File: src/rtl/gf_mul_if.sv
// Operand/result bundle for gf_mul: start + two operands in, product + done out.
// Handshake: start marks in_1/in_2 valid for one cycle; done marks out valid L cycles later; there is no ready (no back-pressure).
interface gf_mul_if #(
  parameter int M = 8
);
  logic         start;
  logic [M-1:0] in_1;
  logic [M-1:0] in_2;
  logic [M-1:0] out;
  logic         done;

  modport master (output start, output in_1, output in_2, input out, input done);
  modport slave  (input start, input in_1, input in_2, output out, output done);
endinterface

File: src/rtl/gf_mul.sv
// GF(2^M) multiplier with optional input/output registers; latency REG_IN+REG_OUT.
// Define GF_MUL_CHECK_EN to compile in a simulation-only reference checker.
module gf_mul #(
  parameter int         M       = 8,
  parameter logic [M:0] POLY    = 9'h11D,
  parameter int         REG_IN  = 1,
  parameter int         REG_OUT = 1
) (
  input  logic      clk,
  input  logic      rst,
  gf_mul_if.slave   bus
);
  localparam int L = REG_IN + REG_OUT;

  // Carry-less multiply, then fold the high bits down from 2M-2 to M.
  function automatic logic [M-1:0] gf_prod(input logic [M-1:0] a, input logic [M-1:0] b);
    logic [2*M-2:0] p;
    logic [2*M-2:0] a_ext;
    logic [2*M-2:0] poly_ext;
    p        = '0;
    a_ext    = (2*M-1)'(a);
    poly_ext = (2*M-1)'(POLY);
    for (int i = 0; i < M; i++) begin
      if (b[i]) p = p ^ (a_ext << i);
    end
    for (int k = 2*M-2; k >= M; k--) begin
      if (p[k]) p = p ^ (poly_ext << (k - M));
    end
    return p[M-1:0];
  endfunction

  logic [M-1:0] a_s;
  logic [M-1:0] b_s;
  logic [M-1:0] prod_c;

  generate
    if (REG_IN != 0) begin : g_reg_in
      logic [M-1:0] a_q, a_d, b_q, b_d;
      always_comb begin
        a_d = a_q;
        b_d = b_q;
        if (bus.start) begin
          a_d = bus.in_1;
          b_d = bus.in_2;
        end
      end
      always_ff @(posedge clk or posedge rst) begin
        if (rst) begin
          a_q <= '0;
          b_q <= '0;
        end else begin
          a_q <= a_d;
          b_q <= b_d;
        end
      end
      assign a_s = a_q;
      assign b_s = b_q;
    end else begin : g_no_reg_in
      assign a_s = bus.in_1;
      assign b_s = bus.in_2;
    end
  endgenerate

  assign prod_c = gf_prod(a_s, b_s);

  generate
    if (REG_OUT != 0) begin : g_reg_out
      logic [M-1:0] out_q, out_d;
      always_comb begin
        out_d = prod_c;
      end
      always_ff @(posedge clk or posedge rst) begin
        if (rst) out_q <= '0;
        else     out_q <= out_d;
      end
      assign bus.out = out_q;
    end else begin : g_no_reg_out
      assign bus.out = prod_c;
    end
  endgenerate

  generate
    if (L > 0) begin : g_done_sr
      logic [L-1:0] dsr_q, dsr_d;
      always_comb begin
        dsr_d    = dsr_q << 1;
        dsr_d[0] = bus.start;
      end
      always_ff @(posedge clk or posedge rst) begin
        if (rst) dsr_q <= '0;
        else     dsr_q <= dsr_d;
      end
      assign bus.done = dsr_q[L-1];
    end else begin : g_done_comb
      assign bus.done = bus.start;
    end
  endgenerate

`ifdef GF_MUL_CHECK_EN
  // Reference uses iterated multiply-by-x so it shares no structure with gf_prod.
  function automatic logic [M-1:0] chk_ref(input logic [M-1:0] a, input logic [M-1:0] b);
    logic [M-1:0] r;
    logic [M-1:0] x;
    r = '0;
    x = a;
    for (int i = 0; i < M; i++) begin
      if (b[i]) r = r ^ x;
      x = x[M-1] ? ((x << 1) ^ POLY[M-1:0]) : (x << 1);
    end
    return r;
  endfunction

  generate
    if (L == 0) begin : g_chk_comb
      always @(posedge clk) begin
        if (bus.start && (bus.out !== chk_ref(bus.in_1, bus.in_2)))
          $error("gf_mul check: out=%h ref=%h", bus.out, chk_ref(bus.in_1, bus.in_2));
      end
    end else begin : g_chk_pipe
      logic [M-1:0] chk_pipe [L];
      always @(posedge clk or posedge rst) begin
        if (rst) begin
          for (int i = 0; i < L; i++) chk_pipe[i] <= '0;
        end else begin
          if (bus.done && (bus.out !== chk_pipe[L-1]))
            $error("gf_mul check: out=%h ref=%h", bus.out, chk_pipe[L-1]);
          for (int i = L-1; i > 0; i--) chk_pipe[i] <= chk_pipe[i-1];
          chk_pipe[0] <= chk_ref(bus.in_1, bus.in_2);
        end
      end
    end
  endgenerate
`endif
endmodule

File: src/flat_wrapper.sv
// flat-port wrapper written by rule: the top's interface ports become plain ports
module gf_mul_flat 
#(
  parameter int         M       = 8,
  parameter logic [M:0] POLY    = 9'h11D,
  parameter int         REG_IN  = 1,
  parameter int         REG_OUT = 1
)
  (clk, rst, bus_start, bus_in_1, bus_in_2, bus_out, bus_done);
  gf_mul_if #(.M(M)) bus_i ();
  input  logic clk;
  input  logic rst;
  input wire logic [$bits(bus_i.start)-1:0] bus_start;
  input wire logic [$bits(bus_i.in_1)-1:0] bus_in_1;
  input wire logic [$bits(bus_i.in_2)-1:0] bus_in_2;
  output wire logic [$bits(bus_i.out)-1:0] bus_out;
  output wire logic [$bits(bus_i.done)-1:0] bus_done;
  assign bus_i.start = bus_start;
  assign bus_i.in_1 = bus_in_1;
  assign bus_i.in_2 = bus_in_2;
  assign bus_out = bus_i.out;
  assign bus_done = bus_i.done;
  gf_mul #(.M(M), .POLY(POLY), .REG_IN(REG_IN), .REG_OUT(REG_OUT)) u_core (.clk(clk), .rst(rst), .bus(bus_i));
endmodule
File: config.mk
export PLATFORM = ihp-sg13g2
export DESIGN_NAME = gf_mul_flat
export DESIGN_NICKNAME = d
export VERILOG_FILES = /design/src/rtl/gf_mul_if.sv /design/src/rtl/gf_mul.sv /design/src/flat_wrapper.sv
export SDC_FILE = /design/constraint.sdc
export NUM_CORES = 1
export LEC_CHECK = 0
export BUFFER_PORTS_ARGS = -buffer_cell sg13g2_buf_2
export CAP_MARGIN = 20
export CORE_MARGIN = 17
export CORE_UTILIZATION = 50
export CTS_CLUSTER_SIZE = 4
export DETAILED_ROUTE_END_ITERATION = 7
export GPL_ROUTABILITY_DRIVEN = 1
export PLACE_DENSITY_LB_ADDON = 0.15
export SETUP_SLACK_MARGIN = 0.2
export SYNTH_ARGS = -nofsm -noshare
export SYNTH_HDL_FRONTEND = slang
export SYNTH_SLANG_ARGS = --single-unit
File: constraint.sdc
create_clock -name clk -period 1.9 [get_ports clk]
set_input_delay 0.285 -clock clk [delete_from_list [all_inputs] [get_ports clk]]
set_output_delay 0.285 -clock clk [all_outputs]
set_load 0.02 [all_outputs]
## After elaboration in Yosys (flattened, before gate mapping)

Index checks and enable logic that the tools add are counted.

- Register bits: 26
- Output and inout port bits: 9

- Muxes and demuxes: 15
- Bitwise logic cells: 14

Operator list:

| kind | count |
|---|---|
| $mux 15 | 7 |
| $not 4->4 | 7 |
| $mux 8 | 2 |
| $xor 15x10->15 | 1 |
| $xor 15x11->15 | 1 |
| $xor 15x12->15 | 1 |
| $xor 15x13->15 | 1 |
| $xor 15x14->15 | 1 |
| $xor 15x15->15 | 1 |
| $xor 15x9->15 | 1 |
| $mux 11 | 1 |
| $mux 10 | 1 |
| $mux 9 | 1 |
| $mux 7 | 1 |
| $mux 6 | 1 |
| $mux 5 | 1 |

## Depth between registers and ports, before layout

Gate-level depths: netlist of the first run.

- Depth after elaboration: 29
- Depth in mapped cells: 8
- Gate-level depth less buffers: 7

## Least setup slack after synthesis of the first run

Ideal clock, no wire load.

- Path type: register to register
- Start: register u_core.g_reg_in.a_q[7] (netlist: u_core.a_s[7])
- End: register u_core.g_reg_out.out_q[3] (netlist: u_core.bus.out[3])
- Library setup time: 0.127 ns
- Data arrival time: 1.214 ns
- Required time: 1.773 ns
- Setup slack: 0.560 ns
- Stages on the path, launching flop included: 9
- Path buffers: 1
- Clock period less this slack: 1.340 ns
- Cell sequence: dfrbpq_1 > buf_16 > nand2_2 > xnor2_1 > xnor2_1 > xor2_1 > xnor2_1 > xor2_1 > xnor2_1

- Longest elaborated chain between the ends: 21

Ends and longest elaborated chain:

| what | line | RTL |
|---|---|---|
| start: declaration | gf_mul.sv:38 | `logic [M-1:0] a_q, a_d, b_q, b_d;` |
| start signal: assignment | gf_mul.sv:49 | `a_q <= '0;` |
| start signal: assignment | gf_mul.sv:52 | `a_q <= a_d;` |
| $xor 15x9->15 | gf_mul.sv:24 | `if (b[i]) p = p ^ (a_ext << i);` |
| $mux 15 | gf_mul.sv:24 |  |
| $xor 15x10->15 | gf_mul.sv:24 |  |
| $mux 15 | gf_mul.sv:24 |  |
| $xor 15x11->15 | gf_mul.sv:24 |  |
| $mux 15 | gf_mul.sv:24 |  |
| $xor 15x12->15 | gf_mul.sv:24 |  |
| $mux 15 | gf_mul.sv:24 |  |
| [6 not listed] | - |  |
| $not 4->4 (no source line) | - |  |
| $mux 11 | gf_mul.sv:27 | `if (p[k]) p = p ^ (poly_ext << (k - M));` |
| $not 4->4 (no source line) | - |  |
| $mux 10 | gf_mul.sv:27 |  |
| $not 4->4 (no source line) | - |  |
| $mux 9 | gf_mul.sv:27 |  |
| $mux 5 * | gf_mul.sv:27 |  |
| named net u_core.g_reg_out.out_d[3] | gf_mul.sv:68 | `logic [M-1:0] out_q, out_d;` |
| end signal: assignment | gf_mul.sv:74 | `else out_q <= out_d;` |
| end: declaration | gf_mul.sv:68 |  |

The timed path passes the listed nets; every way through them passes the cells marked *.
A chain may end at the register's enable or synchronous reset.

## Final worst setup path of the first run

- Start: register u_core.g_reg_in.b_q[7] (netlist: u_core.b_s[7])
- End: register u_core.g_reg_out.out_q[3] (netlist: u_core.bus.out[3])

- Longest elaborated chain between the ends: 11

Ends and longest elaborated chain:

| what | line | RTL |
|---|---|---|
| start: declaration | gf_mul.sv:38 |  |
| start signal: assignment | gf_mul.sv:50 | `b_q <= '0;` |
| start signal: assignment | gf_mul.sv:53 | `b_q <= b_d;` |
| $mux 15 * | gf_mul.sv:24 |  |
| $mux 11 | gf_mul.sv:27 |  |
| $mux 10 | gf_mul.sv:27 |  |
| $mux 9 | gf_mul.sv:27 |  |
| $not 4->4 (no source line) | - |  |
| $mux 8 | gf_mul.sv:27 |  |
| $mux 7 | gf_mul.sv:27 |  |
| $not 4->4 (no source line) | - |  |
| $mux 6 | gf_mul.sv:27 |  |
| $not 4->4 (no source line) | - |  |
| $mux 5 * | gf_mul.sv:27 |  |
| named net u_core.g_reg_out.out_d[3] | gf_mul.sv:68 |  |

Marked as above.

==> results of run 1 <==
-- final timing paths --
kind	end	depth (start not counted)	from	slack, ns
max reg2reg	u_core.bus.out[3]$_DFF_PP0_	7	u_core.b_s[7]$_DFFE_PP0P_	0.36
min in group asynchronous	u_core.bus.out[0]$_DFF_PP0_	2	rst	0.36
min	u_core.g_done_sr.dsr_q[1]$_DFF_PP0_	0	u_core.g_done_sr.dsr_q[0]$_DFF_PP0_	0.20
max in group asynchronous	u_core.b_s[2]$_DFFE_PP0P_	4	rst	0.99
min reg2reg	u_core.g_done_sr.dsr_q[1]$_DFF_PP0_	0	u_core.g_done_sr.dsr_q[0]$_DFF_PP0_	0.20
max	u_core.bus.out[3]$_DFF_PP0_	7	u_core.b_s[7]$_DFFE_PP0P_	0.36
-- cells by family (layout without fill, tap and decap cells) --
group	after synthesis	in the layout	synth area share
and+or+nand+nor	66	66	0.1428
AOI/OAI and AO/OA	6	6	0.01802
buffers and inverters	20	59	0.07962
muxes	16	16	0.08546
DFF	26	26	0.3726
xor gates and xnor gates	71	71	0.3015
-- flip-flops by register name, indices dropped and copies added, names as in the netlist --
| signal | cells |
|---|---|
| u_core.g_done_sr.dsr_q | 2 |
| u_core.bus.out | 8 |
| u_core.b_s | 8 |
| u_core.a_s | 8 |
-- area by class of cell --
cell class / count / share of cell area
clock inverter: 2 / 0.002979
multi-input combinational: 159 / 0.5124
inverter: 2 / 0.002979
clock buffer: 5 / 0.01986
timing repair buffer: 50 / 0.1132
sequential: 26 / 0.3486
-- worst max-delay path: cells and delay by family, from the launching register on --
kind          cells  cell delay (ns)
flops             1             0.25
simple gates      1             0.11
buf+inv           1             0.19
xor+xnor          5             0.86
-- Yosys cell counts --
| cell type | n |
|---|---|
| mux2_1 | 15 |
| xnor2_1 | 60 |
| nor3_1 | 1 |
| buf_1 | 6 |
| a22oi_1 | 2 |
| inv_1 | 2 |
| xor2_1 | 11 |
| buf_16 | 1 |
| dfrbpq_1 | 26 |
| mux2_2 | 1 |
| nand2_2 | 2 |
| o21ai_1 | 3 |
| nand2_1 | 62 |
| a21o_1 | 1 |
| buf_8 | 5 |
| buf_2 | 6 |
| nor2_1 | 1 |
-- power groups by stage --
stage | logic [µW] | registers, µW | clock network (µW)
6_report | 795 | 980 | 224
5_1_grt | 877 | 986 | 247
4_1_cts | 786 | 980 | 230
3_5_place_dp | 785 | 989 | 0
3_3_place_gp | 774 | 989 | 0
2_1_floorplan | 614 | 1020 | 0
-- per-stage QoR --
step	instance area (µm²)	hold slack (ns)	worst slack (ns)	cells	util
global placement	3556	0.1842	0.3731	235	0.5458
global route	3654	0.2097	0.2237	244	0.5608
finish	3654	0.2006	0.3597	244	0.5608
detailed placement	3556	0.1908	0.3294	235	0.5458
CTS	3640	0.2037	0.3054	242	0.5586
floorplan	3418	0.1836	0.5598	205	-
-- per-layer routing --
layer,part of all wire,global-route usage,vias to the layer above,wire length [µm]
Metal4,0.019,0,0,105
Metal5,0,0,-,0
Metal1,-,-,727,-
Metal3,0.42,0.09041,30,2301
Metal2,0.56,0.1534,565,3089
-- repair_timing --
item | 4_1_cts | 5_1_grt
hold endpoints to repair | 0 | 0
setup buffers | 0 | 2
setup endpoints to repair | 0 | 2
==> reports/metrics.cfg, run 1 <==
[run_status]
status = finished clean

[floorplan]
die-height_um = 116.7
ios = 28
dieArea_um2 = 13620
die_x_um = 116.7
tap_cells = 0
initial_core_util = 0.5246
rows = 21
core_um2 = 6516

[yosys]
yosys_warnings = 1
mappedNetlistArea_um2 = 3418
syn_nets = 224
avgSynthCellArea_um2 = 16.67
postSynthCellCount = 205
synth_seq_area_share = 0.3726
yosysTopAreaCellShare = 0.3726
synth_area_leader_cell = dfrbpq_1
synth_area_leaders = dfrbpq_1 (37%), xnor2_1 (25%), nand2_1 (13%)
synth_seq_cells = 26
synth.distinct_cells = 17

[worst_setup_path]
cp_common_cell = xnor2_1
cp.required_ns = 1.97
crit_fanout = 8
slowest_stage = dfrbpq_1
critPathLaunchType = register
cp_data_arrival_time_ns = 1.61
path_cells = buf_1 > nand2_1 > xor2_1 > xnor2_1 > xnor2_1 > xor2_1 > xnor2_1
slowest_delay_ns = 0.25
cp-end-kind = register
path_class = register to register

[clock_network]
clkSinkCount = 26
clock_path_buffers = 2
post_cts_resized = 0
cts_tree = built
cts_root_buffer = buf_4
cts.clk_slew.worst_paths_ns = 0.05
htree_levels = 2
numCtsBuffers = 5
hold_buffers = 0
clk_latency_ns = 0.20

[sta]
fmax_ghz = 0.6492
finalCriticalPeriod_ns = 1.540
finalHoldViolations = 0
rsz0062_at_grt = no
slew-limit-headroom = 0.9075
setup_viol = 0
max_slew.worst_pin.slew_ns = 0.2320
drv_slew = 0
fin_crit_sh = 0.8107
totalNegativeSetupSlack_ns = 0
fin_skew_ns = 0.007483
fanout_violations = 0

[routing]
drtIter0Drc = 98
wl_per_cell_um = 22.52
drt_first_pass_iters = 4
routed_wl_mm = 5.496
ant_nets = 0
num_vias = 1322
vias_per_cell = 5.418
drt_drc_violations_left = 0

[finish]
layout_commonest_cell = nand2_1
drive_gt1_frac = 0.1475
seq_area_um2 = 1274
multi_input_comb_area_um2 = 1872
nNetsFinal = 263
final_cell_mix = nand2_1 (62), xnor2_1 (60), buf_2 (28)
area_delta_synth_final_pct = 6.900
fillers = 370
antenna_cells = 0

[pwr]
leakage_uw = 0.1950
totalPowerFinal_uw = 1999
power_density_nw_per_um2 = 547.0
pwr-share-comb = 0.398
p_sw_frac = 0.2765
power_frac_seq = 0.491
peakVddDrop_v = 0.003789
pwr-share-clk = 0.112
switching_power_uw = 552.6
power.internal_uw = 1446

[global_route]
grt_pass1_vias = 1440
antenna_found_initial = 0
groute.usage.overall = 0.05887
grt_pass1_wl_mm = 9.108
grt-ovfl-total = 0
grt_max_degree = 9

[hold_path]
hold_class = register to register

[placed_design]
place_congestion = 0.4649
dp_hpwl_mm = 4.433
io_buffers = 27

[flow_run]
max_cap_violations = 0

No activity file was read; power rests on OpenSTA's default activity.
==> inputs of run 2 (changes only) <==
==> constraint.sdc (replaced) <==
create_clock -name clk -period 1.6 [get_ports clk]
set_input_delay 0.24 -clock clk [delete_from_list [all_inputs] [get_ports clk]]
set_output_delay 0.24 -clock clk [all_outputs]
set_load 0.02 [all_outputs]
==> run 2 against run 1 <==
  * Combinational power is 26% higher
  * Flip-flop and latch count unchanged
  * Cell area is 5.4% higher
  * Clock power rose by 18%
  * Non-clock buffer count grew 22
  * Maximum frequency rose by 12%
  * Register-to-register slack got worse by 0.13 ns
  * Clock skew increased by 0.0035 ns
  * Largest cell class unchanged
==> reports/metrics.cfg, run 2 (synthesis results as in run 1) <==
[run_status]
status = finished clean

[sta]
slew-limit-headroom = 0.9134  ; +0.005896
fin_skew_ns = 0.01094  ; +0.003461 ns
fanout_violations = 0  ; unchanged
max_slew.worst_pin.slew_ns = 0.2172  ; -0.01478 ns
finalHoldViolations = 0  ; unchanged
fmax_ghz = 0.7271  ; +12%
totalNegativeSetupSlack_ns = 0  ; unchanged
rsz0062_at_grt = yes
finalCriticalPeriod_ns = 1.375  ; -0.1650 ns
drv_slew = 0  ; unchanged
setup_viol = 0  ; unchanged
fin_crit_sh = 0.8596  ; +0.04888

[worst_setup_path]
regToRegStartpoint = u_core.a_s[7]$_DFFE_PP0P_
cp.required_ns = 1.66  ; -0.31 ns
crit_cells = 7  ; unchanged
critPathLaunchType = register
r2r_cells = 7  ; unchanged
path_class = register to register
critical-path-top-delay-family = XOR/XNOR gates
cp_data_arrival_time_ns = 1.44  ; -0.17 ns
timing.rr.end = u_core.bus.out[3]$_DFF_PP0_
slowest_delay_ns = 0.23  ; -0.02 ns
critPathCapture = u_core.bus.out[3]$_DFF_PP0_
critPathBufInv = 1  ; unchanged
crit_fanout = 8  ; unchanged
slowest_stage = dfrbpq_2
path_cells = buf_1 > mux2_2 > a22oi_1 > xor2_1 > xnor2_1 > xor2_1 > xnor2_1
startpoint = u_core.a_s[7]$_DFFE_PP0P_
reg2reg_slack_ns = 0.22  ; -0.13 ns
cp-end-kind = register

[routing]
drtIter0Drc = 118  ; +20%
metal2Wirelength_mm = 3.124  ; +1.1%
dr_wl_metal4_um = 254  ; +140%
ant_nets = 0  ; unchanged
drt_drc_violations_left = 0  ; unchanged
drt_first_pass_iters = 4  ; unchanged
wl_per_cell_um = 21.32  ; -5.3%
num_vias = 1410  ; +6.7%
routed_wl_mm = 5.671  ; +3.2%
vias_per_cell = 5.301  ; -2.2%
metal3_wirelength_mm = 2.292  ; -0.39%

[finish]
antenna_cells = 0  ; unchanged
area_delta_synth_final_pct = 12.69
drive_gt1_frac = 0.1767  ; +0.02915
nNetsFinal = 285  ; +8.4%
final_cell_mix = nand2_1 (60), xnor2_1 (60), buf_1 (40)

[pwr]
power_frac_seq = 0.479  ; -0.012
totalPowerFinal_uw = 2438  ; +22%
power.internal_uw = 1754  ; +21%
pwr-share-comb = 0.412  ; +0.014
power_density_nw_per_um2 = 632.8  ; +16%
leakage_uw = 0.1845  ; -5.4%
peakVddDrop_v = 0.004546  ; +20%
switching_power_uw = 683.4  ; +24%
p_sw_frac = 0.2804  ; +0.003905
pwr-share-clk = 0.109  ; -0.003

[clock_network]
clk_latency_ns = 0.20  ; about the same
hold_buffers = 0  ; unchanged
clock_path_buffers = 2  ; unchanged
cts_tree = built
numCtsBuffers = 5  ; unchanged
htree_levels = 2  ; unchanged
cts_root_buffer = buf_4
clkSinkCount = 26  ; unchanged
cts.clk_slew.worst_paths_ns = 0.06  ; about the same

[hold_path]
hold_class = register to register

[placed_design]
place_congestion = 0.4696  ; +1.0%
dp_hpwl_mm = 4.403  ; -0.68%
io_buffers = 27  ; unchanged

[floorplan]
rows = 21  ; unchanged
initial_core_util = 0.5246  ; unchanged
dieArea_um2 = 13620  ; unchanged
tap_cells = 0  ; unchanged
die-height_um = 116.7  ; unchanged
die_x_um = 116.7  ; unchanged
core_um2 = 6516  ; unchanged
ios = 28  ; unchanged

[global_route]
groute.usage.overall = 0.05924  ; +0.0003735
grt_pass1_vias = 1469  ; +2.0%
grt_pass1_wl_mm = 9.050  ; -0.64%
antenna_found_initial = 0  ; unchanged
grt-ovfl-total = 0  ; unchanged
grt_max_degree = 9  ; unchanged

[flow_run]
max_cap_violations = 0  ; unchanged

run 2: worst min-delay path by stage:
stage	cells after the start	start	slack (ns)	endpoint
floorplan	0	u_core.g_done_sr.dsr_q[0]$_DFF_PP0_	0.18	u_core.g_done_sr.dsr_q[1]$_DFF_PP0_
global placement	0	u_core.g_done_sr.dsr_q[0]$_DFF_PP0_	0.18	u_core.g_done_sr.dsr_q[1]$_DFF_PP0_
detailed placement	0	u_core.g_done_sr.dsr_q[0]$_DFF_PP0_	0.18	u_core.g_done_sr.dsr_q[1]$_DFF_PP0_
CTS	3	bus_in_1[7]	0.19	u_core.a_s[7]$_DFFE_PP0P_
global route	1	bus_start	0.19	u_core.g_done_sr.dsr_q[0]$_DFF_PP0_
finish	0	u_core.g_done_sr.dsr_q[0]$_DFF_PP0_	0.20	u_core.g_done_sr.dsr_q[1]$_DFF_PP0_
run 2: stage by stage:
step	setup WS, ns	instance area, µm²	util	instances	hold WS, ns
finish	0.2247	3852	0.5912	266	0.2023
floorplan	0.2598	3418	-	205	0.1836
CTS	0.1734	3712	0.5698	249	0.1924
global route	0.1231	3852	0.5912	266	0.1912
global placement	0.1982	3609	0.5539	240	0.1840
detailed placement	0.1016	3609	0.5539	240	0.1845
run 2: final cells by class:
class                           count  area, µm²
Inverter                            2      10.89
Clock buffer                        5      72.58
Timing Repair Buffer               72      595.1
Clock inverter                      2      10.89
Sequential cell                    26       1283
Multi-Input combinational cell    159       1880
Fill cell                         374       2664
run 2: power groups by stage:
| stage | sequential [µW] | combinational, µW | clock, µW |
|---|---|---|---|
| finish | 1170 | 1000 | 265 |
| detailed placement | 1180 | 955 | 0 |
| CTS | 1170 | 975 | 277 |
| global placement | 1180 | 944 | 0 |
| global route | 1180 | 1100 | 301 |
| floorplan | 1210 | 730 | 0 |
run 2: what timing repair did:
| action | 4_1_cts | 5_1_grt |
|---|---|---|
| setup endpoints to repair | 4 | 7 |
| pin swaps | 4 | 11 |
| setup buffers | 2 | 17 |
| gates resized for setup | 3 | 7 |
run 2: layer usage:
layer   share of wire  GRT usage  vias up
Metal5              0          0        -
Metal2           0.55     0.1513      607
Metal1              -          -      771
Metal4          0.045   0.005940        0
Metal3           0.40    0.08886       32
run 2: worst register-to-register path, stage delays in order (launching register included):
cell      delay (ns)
dfrbpq_2        0.23
buf_1           0.09
mux2_2          0.18
a22oi_1         0.12
xor2_1          0.14
xnor2_1         0.16
xor2_1          0.20
xnor2_1         0.12
==> inputs of run 3 (changes only) <==
--- a/config.mk
+++ b/config.mk
@@ -7,7 +7,7 @@
 export LEC_CHECK = 0
 export BUFFER_PORTS_ARGS = -buffer_cell sg13g2_buf_2
 export CAP_MARGIN = 20
-export CORE_MARGIN = 17
+export CORE_MARGIN = 25
 export CORE_UTILIZATION = 50
 export CTS_CLUSTER_SIZE = 4
 export DETAILED_ROUTE_END_ITERATION = 7
==> constraint.sdc (replaced) <==
create_clock -name clk -period 1.8 [get_ports clk]
set_input_delay 0.27 -clock clk [delete_from_list [all_inputs] [get_ports clk]]
set_output_delay 0.27 -clock clk [all_outputs]
set_load 0.02 [all_outputs]
==> run 3 against run 2 <==
  * Clock power is 11% lower
  * Register-to-register slack better by 0.11 ns
  * First-iteration DRC count is 46% lower
  * Cell area is 3.5% lower
  * Power is 12% lower
  * Sequential share of layout area is 0.98 points higher
  * Hold slack hardly changed
  * Critical path depth is 1 higher
  * Wire length is 1.3% higher
  * Critical endpoint unchanged
==> reports/metrics.cfg, run 3 (synthesis results as in run 1) <==
[pwr]
peakVddDrop_v = 0.005324  ; +17%
power_density_nw_per_um2 = 578.2  ; -8.6%
leakage_uw = 0.1925  ; +4.3%
totalPowerFinal_uw = 2148  ; -12%

[clock_network]
cts_root_buffer = buf_4
htree_levels = 2  ; unchanged
cts_tree = built
clkSinkCount = 26  ; unchanged
numCtsBuffers = 5  ; unchanged
clock_path_buffers = 2  ; unchanged
clk_latency_ns = 0.20  ; about the same
cts.clk_slew.worst_paths_ns = 0.05  ; about the same

[sta]
totalNegativeSetupSlack_ns = 0  ; unchanged
setup_viol = 0  ; unchanged
fin_crit_sh = 0.8119  ; -0.04762
fin_skew_ns = 0.008466  ; -0.002478 ns
fmax_ghz = 0.6842  ; -5.9%
finalCriticalPeriod_ns = 1.462  ; +0.08620 ns
drv_slew = 0  ; unchanged
slew-limit-headroom = 0.9093  ; -0.004110
fanout_violations = 0  ; unchanged
max_slew.worst_pin.slew_ns = 0.2275  ; +0.01031 ns
rsz0062_at_grt = no
finalHoldViolations = 0  ; unchanged

[global_route]
grt-ovfl-total = 0  ; unchanged
groute.usage.overall = 0.04531  ; -0.01393
grt_pass1_vias = 1404  ; -4.4%
antenna_found_initial = 0  ; unchanged
grt_pass1_wl_mm = 8.978  ; -0.80%
grt_max_degree = 9  ; unchanged

[routing]
vias_per_cell = 5.321  ; +0.39%
num_vias = 1341  ; -4.9%
dr_wl_metal4_um = 204  ; -20%
wl_per_cell_um = 22.79  ; +6.9%
metal3_wirelength_mm = 2.288  ; -0.17%
routed_wl_mm = 5.743  ; +1.3%
ant_nets = 0  ; unchanged
drt_drc_violations_left = 0  ; unchanged
metal2Wirelength_mm = 3.251  ; +4.1%
drtIter0Drc = 64  ; -46%
drt_first_pass_iters = 4  ; unchanged

[finish]
final_cell_mix = nand2_1 (62), xnor2_1 (60), buf_2 (30)
antenna_cells = 0  ; unchanged
area_delta_synth_final_pct = 8.705
drive_gt1_frac = 0.1508  ; -0.02590
nNetsFinal = 271  ; -4.9%
layout_commonest_cell = nand2_1
stdcell_area_um2 = 3716  ; -3.5%
fin_cells = 252  ; -5.3%

[placed_design]
dp_hpwl_mm = 4.539  ; +3.1%
placedCellCount = 237  ; -1.3%
place_area_um2 = 3569  ; -1.1%
io_buffers = 27  ; unchanged
place_congestion = 0.4899  ; +4.3%

[worst_setup_path]
r2r_cells = 8  ; +1
cp_data_arrival_time_ns = 1.53  ; +0.09 ns
cp.required_ns = 1.87  ; +0.21 ns
path_class = register to register
critPathLaunchType = register
crit_fanout = 7  ; -1
cp-end-kind = register

[floorplan]
core_um2 = 6516  ; unchanged
dieArea_um2 = 17610  ; +29%
die-height_um = 132.7  ; +14%
ios = 28  ; unchanged
initial_core_util = 0.5246  ; unchanged
die_x_um = 132.7  ; +14%
tap_cells = 0  ; unchanged
rows = 21  ; unchanged

[hold_path]
hold_class = register to register
hold_depth = 0  ; unchanged

[flow_run]
max_cap_violations = 0  ; unchanged

[run_status]
status = finished clean

run 3: metal layers:
| metal | track usage | vias up | share of wire |
|---|---|---|---|
| Metal2 | 0.1185 | 573 | 0.57 |
| Metal1 | - | 742 | - |
| Metal5 | 0 | - | 0 |
| Metal3 | 0.06847 | 26 | 0.40 |
| Metal4 | 0 | 0 | 0.036 |
run 3: repair_timing:
item	in CTS	in global routing
setup endpoints to repair	0	3
hold endpoints to repair	0	0
hold buffers	0	0
resized for setup	0	3
setup buffers	0	8
run 3: cell type report:
type                    count  area [µm²]
clock buffers               5       72.58
clock inverters             2       10.89
fillers                   373        2800
inverters                   2       10.89
multi-input cells         159        1872
flip-flops and latches     26        1274
repair buffers             58       475.4
run 3: final timing paths:
check                                                    start                                   to  slack, ns
max                                  u_core.b_s[6]$_DFFE_PP0P_          u_core.bus.out[3]$_DFF_PP0_       0.34
min in group asynchronous                                  rst          u_core.bus.out[3]$_DFF_PP0_       0.35
min                        u_core.g_done_sr.dsr_q[0]$_DFF_PP0_  u_core.g_done_sr.dsr_q[1]$_DFF_PP0_       0.20
min reg2reg                u_core.g_done_sr.dsr_q[0]$_DFF_PP0_  u_core.g_done_sr.dsr_q[1]$_DFF_PP0_       0.20
max reg2reg                          u_core.b_s[6]$_DFFE_PP0P_          u_core.bus.out[3]$_DFF_PP0_       0.34
max in group asynchronous                                  rst            u_core.b_s[4]$_DFFE_PP0P_       0.92
run 3: worst max-delay path, stage by stage, from the launching register on:
cell and delay, ns:
dfrbpq_1 0.26, buf_1 0.15, nor2_1 0.06, mux2_2 0.13
a22oi_1 0.11, xor2_1 0.15, xnor2_1 0.16, xor2_1 0.19
xnor2_1 0.12
run 3: report_power, final:
part           switching [µW]  internal [µW]  total, µW
logic                     428            455        883
clock network             129            106        236
registers                42.0            988       1030
total                     600           1550       2150
run 3: through the flow:
step,hold slack (ns),util,setup slack [ns]
floorplan,0.1836,-,0.4598
global placement,0.1838,0.5478,0.2637
detailed placement,0.1842,0.5478,0.2436
CTS,0.2035,0.5606,0.2231
global route,0.2026,0.5703,0.2151
finish,0.2027,0.5703,0.3385
